[src/rtl/lockable_reg_bank_pkg.sv]
// lockable_reg_bank_pkg
// Shared types and constants for the lockable register bank:
//   wr_state_e      - write-channel FSM states
//   RESP_OK/RESP_ERR - encoding of the resp_err response bit
package lockable_reg_bank_pkg;

  typedef enum logic [0:0] {
    WR_IDLE = 1'b0,
    WR_RESP = 1'b1
  } wr_state_e;

  localparam logic RESP_OK  = 1'b0;
  localparam logic RESP_ERR = 1'b1;

endpackage : lockable_reg_bank_pkg

[src/rtl/lockable_reg_bank_if.sv]
// lockable_reg_bank_if
// Write request / write response channel of the lockable register bank.
//   wr_valid/wr_ready/wr_addr/wr_data  - write request (master -> slave)
//   resp_valid/resp_ready/resp_err     - registered write response (slave -> master)
// Modports: master (bus decoder side), slave (register bank side).
interface lockable_reg_bank_if #(
  parameter int ADDR_W = 2,
  parameter int DATA_W = 8
);
  logic              wr_valid;
  logic              wr_ready;
  logic [ADDR_W-1:0] wr_addr;
  logic [DATA_W-1:0] wr_data;
  logic              resp_valid;
  logic              resp_ready;
  logic              resp_err;

  modport master (
    output wr_valid, wr_addr, wr_data, resp_ready,
    input  wr_ready, resp_valid, resp_err
  );

  modport slave (
    input  wr_valid, wr_addr, wr_data, resp_ready,
    output wr_ready, resp_valid, resp_err
  );
endinterface : lockable_reg_bank_if

[src/rtl/lrb_sat_counter.sv]
// lrb_sat_counter
// Saturating up-counter: increments by one on each cycle inc is high and
// holds at all-ones instead of wrapping.
//   clk, rst_n - clock, async active-low reset (count -> 0)
//   inc        - increment request
//   count      - registered count value
module lrb_sat_counter #(
  parameter int W = 8
) (
  input  logic         clk,
  input  logic         rst_n,
  input  logic         inc,
  output logic [W-1:0] count
);

  logic [W-1:0] count_r;

  // Count up on request, stop at all-ones.
  always_ff @(posedge clk or negedge rst_n) begin
    if (!rst_n) begin
      count_r <= '0;
    end else if (inc && (count_r != {W{1'b1}})) begin
      count_r <= count_r + W'(1);
    end
  end

  assign count = count_r;

endmodule : lrb_sat_counter

[src/rtl/lockable_reg_bank.sv]
// lockable_reg_bank
// Bank of NUM_REGS configuration registers with per-register sticky locks.
// A lock can only be cleared by rst_n. Writes arrive over a valid/ready
// request and produce a registered response flagging lock/range violations.
// Ports:
//   clk, rst_n   - clock, async active-low reset
//   bus          - lockable_reg_bank_if.slave write request/response channel
//   lock_set     - per-register lock request (sampled every cycle)
//   lock_all     - lock every register
//   lock_status  - current lock state per register
//   rd_addr      - read index; rd_data - registered read data (0 if out of range)
//   viol_cnt     - saturating count of rejected writes
//   viol_valid, viol_addr - first rejected write capture, only when the
//                  LOCKABLE_REG_BANK_VIOL_CAPTURE_EN macro is defined;
//                  otherwise tied to 0.
module lockable_reg_bank
  import lockable_reg_bank_pkg::*;
#(
  parameter int                DATA_W     = 8,
  parameter int                NUM_REGS   = 4,
  parameter int                ADDR_W     = (NUM_REGS > 1) ? $clog2(NUM_REGS) : 1,
  parameter logic [DATA_W-1:0] RESET_VAL  = '0,
  parameter int                VIOL_CNT_W = 8
) (
  input  logic                  clk,
  input  logic                  rst_n,
  lockable_reg_bank_if.slave    bus,
  input  logic [NUM_REGS-1:0]   lock_set,
  input  logic                  lock_all,
  output logic [NUM_REGS-1:0]   lock_status,
  input  logic [ADDR_W-1:0]     rd_addr,
  output logic [DATA_W-1:0]     rd_data,
  output logic [VIOL_CNT_W-1:0] viol_cnt,
  output logic                  viol_valid,
  output logic [ADDR_W-1:0]     viol_addr
);

  // One extra bit so NUM_REGS itself is representable for the range check.
  localparam logic [ADDR_W:0] NREGS_C = (ADDR_W + 1)'(NUM_REGS);

  wr_state_e           state_r;
  logic                resp_valid_r;
  logic                resp_err_r;
  logic [NUM_REGS-1:0] lock_status_r;
  logic [DATA_W-1:0]   regs_r [NUM_REGS];
  logic [DATA_W-1:0]   rd_data_r;

  logic [NUM_REGS-1:0] lock_eff_s;
  logic                addr_ok_s;
  logic                tgt_locked_s;
  logic                wr_hs_s;
  logic                reject_s;
  logic                commit_s;
  logic [DATA_W-1:0]   rd_mux_s;

  // Same-cycle lock requests count as locked, so a racing lock beats the write.
  always_comb begin
    lock_eff_s   = lock_status_r | lock_set | {NUM_REGS{lock_all}};
    addr_ok_s    = ({1'b0, bus.wr_addr} < NREGS_C);
    tgt_locked_s = 1'b0;
    rd_mux_s     = '0;
    for (int i = 0; i < NUM_REGS; i++) begin
      tgt_locked_s = tgt_locked_s | ((bus.wr_addr == ADDR_W'(i)) & lock_eff_s[i]);
      rd_mux_s     = rd_mux_s | ({DATA_W{rd_addr == ADDR_W'(i)}} & regs_r[i]);
    end
    wr_hs_s  = (state_r == WR_IDLE) & bus.wr_valid;
    reject_s = ~addr_ok_s | tgt_locked_s;
    commit_s = wr_hs_s & ~reject_s;
  end

  // Write FSM: accept in IDLE, hold the response in RESP until consumed.
  always_ff @(posedge clk or negedge rst_n) begin
    if (!rst_n) begin
      state_r      <= WR_IDLE;
      resp_valid_r <= 1'b0;
      resp_err_r   <= RESP_OK;
    end else begin
      case (state_r)
        WR_IDLE: begin
          if (bus.wr_valid) begin
            state_r      <= WR_RESP;
            resp_valid_r <= 1'b1;
            resp_err_r   <= reject_s ? RESP_ERR : RESP_OK;
          end
        end
        WR_RESP: begin
          if (bus.resp_ready) begin
            state_r      <= WR_IDLE;
            resp_valid_r <= 1'b0;
          end
        end
        default: begin
          state_r      <= WR_IDLE;
          resp_valid_r <= 1'b0;
          resp_err_r   <= RESP_OK;
        end
      endcase
    end
  end

  // Sticky locks and register storage.
  always_ff @(posedge clk or negedge rst_n) begin
    if (!rst_n) begin
      lock_status_r <= '0;
      for (int i = 0; i < NUM_REGS; i++) begin
        regs_r[i] <= RESET_VAL;
      end
    end else begin
      lock_status_r <= lock_eff_s;
      for (int i = 0; i < NUM_REGS; i++) begin
        if (commit_s && (bus.wr_addr == ADDR_W'(i))) begin
          regs_r[i] <= bus.wr_data;
        end
      end
    end
  end

  // Registered read port; shows pre-write contents in the write cycle.
  always_ff @(posedge clk or negedge rst_n) begin
    if (!rst_n) begin
      rd_data_r <= '0;
    end else begin
      rd_data_r <= rd_mux_s;
    end
  end

  lrb_sat_counter #(.W(VIOL_CNT_W)) u_viol_cnt (
    .clk   (clk),
    .rst_n (rst_n),
    .inc   (wr_hs_s & reject_s),
    .count (viol_cnt)
  );

`ifdef LOCKABLE_REG_BANK_VIOL_CAPTURE_EN
  logic              viol_valid_r;
  logic [ADDR_W-1:0] viol_addr_r;

  // Capture only the first rejected address after reset.
  always_ff @(posedge clk or negedge rst_n) begin
    if (!rst_n) begin
      viol_valid_r <= 1'b0;
      viol_addr_r  <= '0;
    end else if (wr_hs_s && reject_s && !viol_valid_r) begin
      viol_valid_r <= 1'b1;
      viol_addr_r  <= bus.wr_addr;
    end
  end

  assign viol_valid = viol_valid_r;
  assign viol_addr  = viol_addr_r;
`else
  assign viol_valid = 1'b0;
  assign viol_addr  = '0;
`endif

  assign bus.wr_ready   = (state_r == WR_IDLE);
  assign bus.resp_valid = resp_valid_r;
  assign bus.resp_err   = resp_err_r;
  assign lock_status    = lock_status_r;
  assign rd_data        = rd_data_r;

endmodule : lockable_reg_bank

[src/flat_wrapper.sv]
// flat-port wrapper written by rule: the top's interface ports become plain ports
module lockable_reg_bank_flat import lockable_reg_bank_pkg::*;
#(
  parameter int                DATA_W     = 8,
  parameter int                NUM_REGS   = 4,
  parameter int                ADDR_W     = (NUM_REGS > 1) ? $clog2(NUM_REGS) : 1,
  parameter logic [DATA_W-1:0] RESET_VAL  = '0,
  parameter int                VIOL_CNT_W = 8
)
  (clk, rst_n, lock_set, lock_all, lock_status, rd_addr, rd_data, viol_cnt, viol_valid, viol_addr, bus_wr_valid, bus_wr_addr, bus_wr_data, bus_resp_ready, bus_wr_ready, bus_resp_valid, bus_resp_err);
  lockable_reg_bank_if #(.ADDR_W(ADDR_W), .DATA_W(DATA_W)) bus_i ();
  input  logic clk;
  input  logic rst_n;
  input  logic [NUM_REGS-1:0] lock_set;
  input  logic lock_all;
  output logic [NUM_REGS-1:0] lock_status;
  input  logic [ADDR_W-1:0] rd_addr;
  output logic [DATA_W-1:0] rd_data;
  output logic [VIOL_CNT_W-1:0] viol_cnt;
  output logic viol_valid;
  output logic [ADDR_W-1:0] viol_addr;
  input wire logic [$bits(bus_i.wr_valid)-1:0] bus_wr_valid;
  input wire logic [$bits(bus_i.wr_addr)-1:0] bus_wr_addr;
  input wire logic [$bits(bus_i.wr_data)-1:0] bus_wr_data;
  input wire logic [$bits(bus_i.resp_ready)-1:0] bus_resp_ready;
  output wire logic [$bits(bus_i.wr_ready)-1:0] bus_wr_ready;
  output wire logic [$bits(bus_i.resp_valid)-1:0] bus_resp_valid;
  output wire logic [$bits(bus_i.resp_err)-1:0] bus_resp_err;
  assign bus_i.wr_valid = bus_wr_valid;
  assign bus_i.wr_addr = bus_wr_addr;
  assign bus_i.wr_data = bus_wr_data;
  assign bus_i.resp_ready = bus_resp_ready;
  assign bus_wr_ready = bus_i.wr_ready;
  assign bus_resp_valid = bus_i.resp_valid;
  assign bus_resp_err = bus_i.resp_err;
  lockable_reg_bank #(.DATA_W(DATA_W), .NUM_REGS(NUM_REGS), .ADDR_W(ADDR_W), .RESET_VAL(RESET_VAL), .VIOL_CNT_W(VIOL_CNT_W)) u_core (.clk(clk), .rst_n(rst_n), .bus(bus_i), .lock_set(lock_set), .lock_all(lock_all), .lock_status(lock_status), .rd_addr(rd_addr), .rd_data(rd_data), .viol_cnt(viol_cnt), .viol_valid(viol_valid), .viol_addr(viol_addr));
endmodule
[config.mk]
export PLATFORM = ihp-sg13g2
export DESIGN_NAME = lockable_reg_bank_flat
export DESIGN_NICKNAME = d
export VERILOG_FILES = /design/src/rtl/lockable_reg_bank_pkg.sv /design/src/rtl/lockable_reg_bank_if.sv /design/src/rtl/lrb_sat_counter.sv /design/src/rtl/lockable_reg_bank.sv /design/src/flat_wrapper.sv
export SDC_FILE = /design/constraint.sdc
export NUM_CORES = 1
export LEC_CHECK = 0
export BUFFER_PORTS_ARGS = -buffer_cell sg13g2_buf_2
export CORE_MARGIN = 25
export CORE_UTILIZATION = 55
export DETAILED_ROUTE_END_ITERATION = 16
export PLACE_DENSITY = 0.82
export SLEW_MARGIN = 20
export SYNTH_ARGS = -nofsm -noshare
export SYNTH_HDL_FRONTEND = slang
export SYNTH_SLANG_ARGS = --single-unit
[constraint.sdc]
create_clock -name clk -period 1.5 [get_ports clk]
set_input_delay 0.45 -clock clk [delete_from_list [all_inputs] [get_ports clk]]
set_output_delay 0.45 -clock clk [all_outputs]
set_load 0.02 [all_outputs]
==> flow_summary.json, run 1 <==
{
  "grt_pass1_wl_mm": 11.3,
  "relSlewSlack": 0.907,
  "ioPinCount": 47,
  "drtIter0Drc": 69,
  "die-area_mm2": 0.0191,
  "power_density_mw_per_mm2": 612,
  "diodes": 0,
  "routed_wl_mm": 7.29,
  "start_util": 0.590,
  "p_switching_w": 0.000515,
  "swShare": 0.174,
  "wire_per_inst_um": 33.6,
  "grt_start_max_net_pins": 9,
  "drc_errors": 0,
  "cts_buffers": 9,
  "cp-start-kind": "input pin",
  "clkPwrFrac": 0.170,
  "arrival_ps": 1300,
  "dr.pass1.iters": 4,
  "fin_crit_sh": 0.793,
  "clk_path_buf_depth": 2,
  "gr-total-overflow": 0,
  "yosysSeqAreaShare": 0.629,
  "antenna_found_initial": 0,
  "crit_fanout": 7,
  "die_w_um": 138,
  "row_count": 22,
  "path_clk_slew_ps": 50,
  "fmax_mhz": 841,
  "synth.cell_area_mm2": 0.00429,
  "setup_viol_count_final": 0,
  "worstPathCellList": "buf_2 -> inv_4 -> mux4_1 -> nor2b_2 -> nor4_2 -> mux2_1",
  "hp-class": "register to register",
  "cp-end-kind": "register",
  "layout.nets": 239,
  "synth-seq-cells": 55,
  "metal4_usage": 0,
  "mostFrequentLayoutCells": "dfrbpq_1 (55), buf_2 (47), mux2_1 (36)",
  "crit_required_ps": 1610,
  "place.gp.congestion": 0.526,
  "worstSetupPathType": "input pin to register",
  "post-cts-setup-buffers": 0,
  "yosys.area.top_type_share": 0.629,
  "yosys.area.top_type": "dfrbpq_1",
  "finClkSkew_ps": 3.38,
  "worst_pin_slew_ps": 233,
  "htree_levels": 3,
  "p_comb_frac": 0.107,
  "hpwl_mm": 5.79,
  "grt_util_metal2": 0.132,
  "drv_fanout": 0,
  "drtAntennaViolNets": 0,
  "rsz0062_at_grt": "no",
  "drive_above_1_share": 0.309,
  "cpPeakStageDelay_ps": 210,
  "use_metal3": 0.0827,
  "port_buffers": 43,
  "drt-vias-per-instance": 6.54,
  "cp-endpoint": "u_core.u_viol_cnt.count[6]$_DFFE_PN0P_",
  "post_cts_resize_count": 0,
  "r2r_cells": 5,
  "outcome": "finished, final reports clean",
  "root_buffer": "buf_4",
  "yosysUniqueCellTypes": 26,
  "critPathLaunch": "bus_wr_addr[1]",
  "seqPwrFrac": 0.723,
  "yosys_warnings": 1,
  "track_usage": 0.0524,
  "drv_cap": 0,
  "area_delta_synth_final_pct": 12.9,
  "hold_violations": 0,
  "tap-cell-count": 0,
  "p_int_w": 0.00245,
  "timing.rr.start": "u_core.lock_status[1]$_DFF_PN0_",
  "whs_ps": 316,
  "leakagePower_nw": 179,
  "avgSynthCellArea_um2": 27.3,
  "core_mm2": 0.00726,
  "grt-busiest-layer": "Metal2",
  "crit_path_top_delay_cell": "mux4_1",
  "layout_commonest_cell": "dfrbpq_1",
  "slew_viol_final": 0,
  "ys.flop_type": "dfrbpq_1",
  "cts_tree": "done",
  "clock-sinks": 55,
  "synth_top_cells_by_area": "dfrbpq_1 (63%), mux2_1 (15%), mux4_1 (8.0%)",
  "peakVddDrop_uv": 8400,
  "finalCriticalPeriod_ps": 1190,
  "die_h_um": 138,
  "synthCells": 157,
  "grt_pass1_vias": 1616,
  "vias": 1420,
  "r2r-end": "u_core.u_viol_cnt.count[6]$_DFFE_PN0P_",
  "tns_ps": 0,
  "hold_buffers": 0,
  "ff2ff_setup_slack_ps": 430,
  "clock_latency_ps": 220
}
==> metal layers <==
layer / routed length [um] / part of all wire
Metal2: 4050 / 0.56
Metal3: 3200 / 0.44
Metal5: 0 / 0
Metal4: 39 / 0.0053
==> synth_stat cells (2+ instances only) <==
master	instances
a21o_1	2
and4_1	2
buf_1	5
buf_4	2
buf_8	2
dfrbpq_1	55
inv_1	5
inv_4	2
mux2_1	36
mux4_1	9
nand2_1	4
nand2b_1	5
nand4_1	3
nor2_2	5
nor3_1	2
nor4_1	3
o21ai_1	5
xor2_1	2
==> cell type report <==
| class | count | area (um^2) |
|---|---|---|
| sequential | 55 | 2690 |
| inverter | 7 | 49.0 |
| tie | 3 | 21.8 |
| fill | 334 | 2430 |
| clock inverter | 1 | 5.44 |
| clock buffer | 9 | 131 |
| multi-input combinational | 85 | 1420 |
| timing repair buffer | 57 | 515 |
==> per-stage QoR <==
step	util	power (W)	cell area, um^2	worst slack [ps]	instances
2_1_floorplan	-	0.00233	4300	246	159
3_3_place_gp	0.647	0.00247	4700	134	207
3_5_place_dp	0.647	0.00249	4700	82.5	207
4_1_cts	0.666	0.00298	4840	321	217
5_1_grt	0.666	0.00306	4840	284	217
6_report	0.666	0.00296	4840	311	217
==> power groups by stage <==
stage	Sequential, W	Combinational, W	Clock, W
after floorplan	0.00220	0.000130	0
after global placement	0.00216	0.000312	0
after detailed placement	0.00217	0.000322	0
after CTS	0.00214	0.000324	0.000518
after global routing	0.00214	0.000345	0.000572
final	0.00214	0.000318	0.000503
==> worst min-delay path by stage <==
stage,start,endpoint,slack (ps),cells after the start
floorplan,u_core.regs_r[24]$_DFFE_PN0P_,u_core.regs_r[24]$_DFFE_PN0P_,300,1
global placement,u_core.u_viol_cnt.count[3]$_DFFE_PN0P_,u_core.u_viol_cnt.count[3]$_DFFE_PN0P_,290,1
detailed placement,u_core.bus.resp_valid$_DFFE_PN0P_,u_core.bus.resp_valid$_DFFE_PN0P_,300,2
CTS,u_core.state_r$_DFF_PN0_,u_core.state_r$_DFF_PN0_,320,2
global route,u_core.regs_r[5]$_DFFE_PN0P_,u_core.regs_r[5]$_DFFE_PN0P_,330,1
finish,u_core.bus.resp_valid$_DFFE_PN0P_,u_core.bus.resp_valid$_DFFE_PN0P_,320,2
==> cell families after synthesis <==
kind of cell | after synthesis | share of synthesized area
multiplexers | 45 | 0.232
XOR/XNOR | 3 | 0.0102
buffers and inverters | 16 | 0.0377
flip-flops | 55 | 0.629
AND/OR/NAND/NOR | 30 | 0.0728
AO/OA/AOI/OAI | 7 | 0.0165
other | 1 | 0.00169
==> worst max-delay path: cells and delay by family <==
family	cells	cell delay [ps]
simple gates	2	310
mux	2	410
buf+inv	2	120
==> state kept, by name, summed over array words and instances, names as in the netlist <==
register	cells
u_core.state_r	1
u_core.bus.resp_valid	1
u_core.lock_status	4
u_core.rd_data	8
u_core.u_viol_cnt.count	8
u_core.bus.resp_err	1
u_core.regs_r	32
No activity file was read; power rests on OpenSTA's default activity.
==> run 2, diff against run 1 <==
clock period = 1.2 ns   (was 1.5 ns; I/O delays follow)
==> run 2 against run 1 <==
  * Via count stayed put
  * Flip-flop and latch count stayed put
  * Clock power is 28% higher
==> flow_summary.json, run 2 (same netlist as run 1, synthesis figures left out) <==
{
  "grt_start_max_net_pins": 9,
  "die-area_mm2": 0.0191,
  "gr-total-overflow": 0,
  "rsz0062_at_grt": "no",
  "clock_latency_ps": 240,
  "cts_buffers": 9,
  "outcome": "finished, final reports clean",
  "whs_ps": 265,
  "hold_path.startpoint": "bus_resp_ready",
  "setup_viol_count_final": 0,
  "ff2ff_setup_slack_ps": 140,
  "fin_crit_sh": 0.887,
  "root_buffer": "buf_4",
  "r2r_cells": 5,
  "diodes": 0,
  "finalCriticalPeriod_ps": 1060,
  "dpl_cell_area_mm2": 0.00479,
  "drv_cap": 0,
  "layout.cells.non_filler": 223,
  "slew_viol_final": 0,
  "grt_pass1_wl_mm": 11.4,
  "top_register": "u_core.regs_r",
  "dr.pass1.iters": 4,
  "worst_pin_slew_ps": 218,
  "multi_input_area_mm2": 0.00142,
  "arrival_ps": 1190,
  "power_density_mw_per_mm2": 756,
  "r2r-end": "u_core.u_viol_cnt.count[5]$_DFFE_PN0P_",
  "post_cts_resize_count": 0,
  "drv_fanout": 0,
  "layout_commonest_cell": "dfrbpq_1",
  "wire_per_inst_um": 33.5,
  "tap-cell-count": 0,
  "drt-vias-per-instance": 6.37,
  "hpwl_mm": 5.81,
  "row_count": 22,
  "fin_ws_ps": 136,
  "finClkSkew_ps": 4.35,
  "post-cts-setup-buffers": 0,
  "hold_path_depth": 2,
  "cp-start-kind": "register",
  "timing.rr.start": "u_core.lock_status[1]$_DFF_PN0_",
  "vias": 1420,
  "die_h_um": 138,
  "relSlewSlack": 0.913,
  "hold_buffers": 0,
  "peakVddDrop_uv": 4940,
  "start_util": 0.590,
  "fmax_mhz": 940,
  "leakagePower_nw": 179,
  "drive_above_1_share": 0.318,
  "mostFrequentLayoutCells": "dfrbpq_1 (55), buf_2 (47), mux2_1 (36)",
  "crit_required_ps": 1320,
  "worstSetupPathType": "register to register",
  "fill_cells": 316,
  "hold_violations": 0,
  "tns_ps": 0,
  "regArea_mm2": 0.00269,
  "ioPinCount": 47,
  "min_to": "u_core.state_r$_DFF_PN0_",
  "routed_wl_mm": 7.48,
  "clk_path_buf_depth": 2,
  "hp-class": "input pin to register",
  "track_usage": 0.0544,
  "cts_tree": "done",
  "placed_cells": 213,
  "drc_errors": 0,
  "grt_pass1_vias": 1648,
  "layout.nets": 245,
  "largest_reg_flops": 32,
  "antenna_found_initial": 0,
  "drtAntennaViolNets": 0,
  "cp-end-kind": "register",
  "place.gp.congestion": 0.527,
  "port_buffers": 43,
  "path_clk_slew_ps": 50,
  "post-place-ws_ps": -92.3,
  "die_w_um": 138,
  "crit_fanout": 7,
  "fin_area_mm2": 0.00493,
  "core_mm2": 0.00726,
  "drtIter0Drc": 86,
  "area_delta_synth_final_pct": 15.0,
  "clock-sinks": 55,
  "htree_levels": 3
}
[run 2: changes by cell type in the layout (fill, tap and decap cells not counted)]
cell and delta:
buf_8 +2, buf_1 +2, buf_4 +2
[run 2: worst max path at each step]
stage	from	end	slack (ps)	cells after the start
finish	u_core.lock_status[1]$_DFF_PN0_	u_core.u_viol_cnt.count[5]$_DFFE_PN0P_	140	5
global route	u_core.lock_status[1]$_DFF_PN0_	u_core.u_viol_cnt.count[5]$_DFFE_PN0P_	60	5
CTS	u_core.lock_status[1]$_DFF_PN0_	u_core.u_viol_cnt.count[5]$_DFFE_PN0P_	140	5
detailed placement	bus_wr_addr[1]	u_core.u_viol_cnt.count[5]$_DFFE_PN0P_	-90	6
global placement	bus_wr_addr[1]	u_core.u_viol_cnt.count[6]$_DFFE_PN0P_	-70	6
floorplan	bus_wr_addr[1]	u_core.u_viol_cnt.count[5]$_DFFE_PN0P_	40	5
[run 2: routing by layer]
metal,GRT usage,part of all wire,routed length (um),vias to the layer above
Metal1,-,-,-,745
Metal3,0.0832,0.44,3290,16
Metal4,0.000936,0.0063,47,0
Metal5,0,0,0,-
Metal2,0.140,0.55,4140,659
[run 2: layout make-up]
| class | count | area share |
|---|---|---|
| Sequential cell | 55 | 0.547 |
| Multi-Input combinational cell | 85 | 0.289 |
| Timing Repair Buffer | 63 | 0.123 |
| Clock buffer | 9 | 0.0265 |
| Inverter | 7 | 0.00994 |
| Tie cell | 3 | 0.00442 |
| Clock inverter | 1 | 0.00110 |
[run 2: critical path, cell delays in order (launching register included)]
cell and delay [ps]:
dfrbpq_1 210, nor2_2 50, mux4_1 180, nor2b_2 130, nor4_1 180, mux2_1 200
[run 2: through the flow]
step,power [W],util
2_1_floorplan,0.00292,-
3_3_place_gp,0.00309,0.660
3_5_place_dp,0.00311,0.660
4_1_cts,0.00374,0.679
5_1_grt,0.00385,0.679
6_report,0.00373,0.679
[run 2: power by group]
| group | switching (W) | internal (W) | total, W |
|---|---|---|---|
| registers | 0.0000759 | 0.00260 | 0.00268 |
| logic | 0.000225 | 0.000181 | 0.000406 |
| clock network | 0.000366 | 0.000279 | 0.000645 |
| total | 0.000667 | 0.00306 | 0.00373 |
==> run 3, diff against run 2 <==
MAX_ROUTING_LAYER = Metal4   (was unset)
PLACE_DENSITY = 0.91   (was 0.82)
==> run 3 against run 2 <==
  * Worst hold slack gained 7.4 ps
  * Largest power group unchanged
  * Highest routed layer unchanged
  * Sequential power is essentially flat
  * Worst setup slack gained 12 ps
  * Clock-buffer cell count is the same
  * Critical endpoint is now u_core.u_viol_cnt.count[6]$_DFFE_PN0P_
  * First-iteration DRC count grew 78%
  * Cell count grew 0.90%
  * Via count is essentially flat
  * Critical path depth is the same
  * Routed wire length shrank 6.8%
  * Clock skew shrank 0.93 ps
==> flow_summary.json, run 3 (same netlist as run 1, synthesis figures left out) <==
{
  "crit_required_ps": 1310,
  "power_density_mw_per_mm2": 749,
  "fmax_mhz": 950,
  "p_int_w": 0.00306,
  "largest_reg_flops": 32,
  "cts_buffers": 9,
  "die_h_um": 138,
  "die_w_um": 138,
  "tns_ps": 0,
  "drt-vias-per-instance": 6.32,
  "drive_above_1_share": 0.311,
  "grt_pass1_vias": 1498,
  "relSlewSlack": 0.911,
  "cp-end-kind": "register",
  "drv_fanout": 0,
  "cp-start-kind": "register",
  "row_count": 22,
  "tap-cell-count": 0,
  "area_delta_synth_final_pct": 15.7,
  "hold_violations": 0,
  "drtIter0Drc": 153,
  "arrival_ps": 1170,
  "fin_crit_sh": 0.877,
  "leakagePower_nw": 179,
  "finalCriticalPeriod_ps": 1050,
  "start_util": 0.590,
  "clock_latency_ps": 230,
  "metal4WireLength_um": 93,
  "seqPwrFrac": 0.722,
  "hp-class": "input pin to register",
  "vias": 1421,
  "crit_fanout": 6,
  "path_clk_slew_ps": 50,
  "place.gp.congestion": 0.658,
  "top_register": "u_core.regs_r",
  "clkPwrFrac": 0.170,
  "mostFrequentLayoutCells": "dfrbpq_1 (55), buf_2 (45), mux2_1 (36)",
  "layout.nets": 247,
  "hpwl_mm": 5.46,
  "outcome": "finished, final reports clean",
  "hold_buffers": 0,
  "worst_pin_slew_ps": 224,
  "metal4_usage": 0,
  "layout.cells.non_filler": 225,
  "port_buffers": 43,
  "cts_tree": "done",
  "slew_viol_final": 0,
  "placed_cells": 215,
  "grt-busiest-layer": "Metal2",
  "setup_viol_count_final": 0,
  "antenna_found_initial": 0,
  "drc_errors": 0,
  "ioPinCount": 47,
  "wl_metal3_mm": 2.95,
  "post_cts_resize_count": 0,
  "finClkSkew_ps": 3.42,
  "dr.pass1.iters": 4,
  "track_usage": 0.0703,
  "wire_per_inst_um": 31.0,
  "post-cts-setup-buffers": 0,
  "die-area_mm2": 0.0191,
  "drv_cap": 0,
  "grt_pass1_wl_mm": 10.6,
  "peakVddDrop_uv": 3180,
  "htree_levels": 3,
  "routed_wl_mm": 6.98,
  "drt-metal2-wl_mm": 3.93,
  "clk_path_buf_depth": 2,
  "use_metal3": 0.0777,
  "rsz0062_at_grt": "no",
  "grt_start_max_net_pins": 9,
  "fin_util": 0.682,
  "gr-total-overflow": 0,
  "clock-sinks": 55,
  "diodes": 0,
  "drtAntennaViolNets": 0,
  "p_comb_frac": 0.108,
  "swShare": 0.175,
  "p_switching_w": 0.000651,
  "layout_commonest_cell": "dfrbpq_1",
  "grt_util_metal2": 0.131,
  "root_buffer": "buf_4",
  "worstSetupPathType": "register to register",
  "core_mm2": 0.00726
}
## run 3: changes by cell type in the layout (fill, tap and decap cells not counted)
cell   delta
buf_1     +3
buf_2     -2
buf_8     +1
## run 3: stage by stage
step	hold WS (ps)	setup slack, ps	total power, W	area [um^2]
2_1_floorplan	299	35.6	0.00292	4300
3_3_place_gp	291	-60.4	0.00310	4820
3_5_place_dp	297	-85.1	0.00311	4820
5_1_grt	256	102	0.00383	4960
6_report	273	148	0.00371	4960
4_1_cts	262	148	0.00373	4960
## run 3: power groups by stage
stage,combinational [W],sequential (W),clock (W)
6_report,0.000402,0.00268,0.000631
5_1_grt,0.000438,0.00269,0.000707
4_1_cts,0.000409,0.00268,0.000645
3_5_place_dp,0.000405,0.00271,0
3_3_place_gp,0.000393,0.00271,0
2_1_floorplan,0.000162,0.00275,0
## run 3: cell type report
class	instances	area [um^2]
fill	302	2310
timing repair buffer	65	633
clock buffer	9	131
tie	3	21.8
inverter	7	49.0
sequential	55	2690
multi-input combinational	85	1420
clock inverter	1	5.44
## run 3: worst paths after layout
| kind | endpoint | slack, ps | cells past startpoint | startpoint |
|---|---|---|---|---|
| worst max register to register | u_core.u_viol_cnt.count[6]$_DFFE_PN0P_ | 150 | 5 | u_core.lock_status[0]$_DFF_PN0_ |
| worst min register to register | u_core.u_viol_cnt.count[7]$_DFFE_PN0P_ | 310 | 1 | u_core.u_viol_cnt.count[7]$_DFFE_PN0P_ |
| worst max-delay path | u_core.u_viol_cnt.count[6]$_DFFE_PN0P_ | 150 | 5 | u_core.lock_status[0]$_DFF_PN0_ |
| worst min-delay path | u_core.state_r$_DFF_PN0_ | 270 | 2 | bus_resp_ready |
| max in group asynchronous | u_core.regs_r[15]$_DFFE_PN0P_ | 530 | 2 | rst_n |
| min in group asynchronous | u_core.regs_r[0]$_DFFE_PN0P_ | 370 | 1 | rst_n |
## run 3: per-layer routing
metal / vias up / part of all wire
Metal2: 647 / 0.56
Metal4: 0 / 0.013
Metal5: - / 0
Metal3: 23 / 0.42
Metal1: 751 / -
## run 3: worst max-delay path: stages, from the launching register on
cell and delay [ps]:
dfrbpq_1 220, nor2_2 50, mux4_1 180, nor2b_2 120, nor4_2 180, mux2_1 200
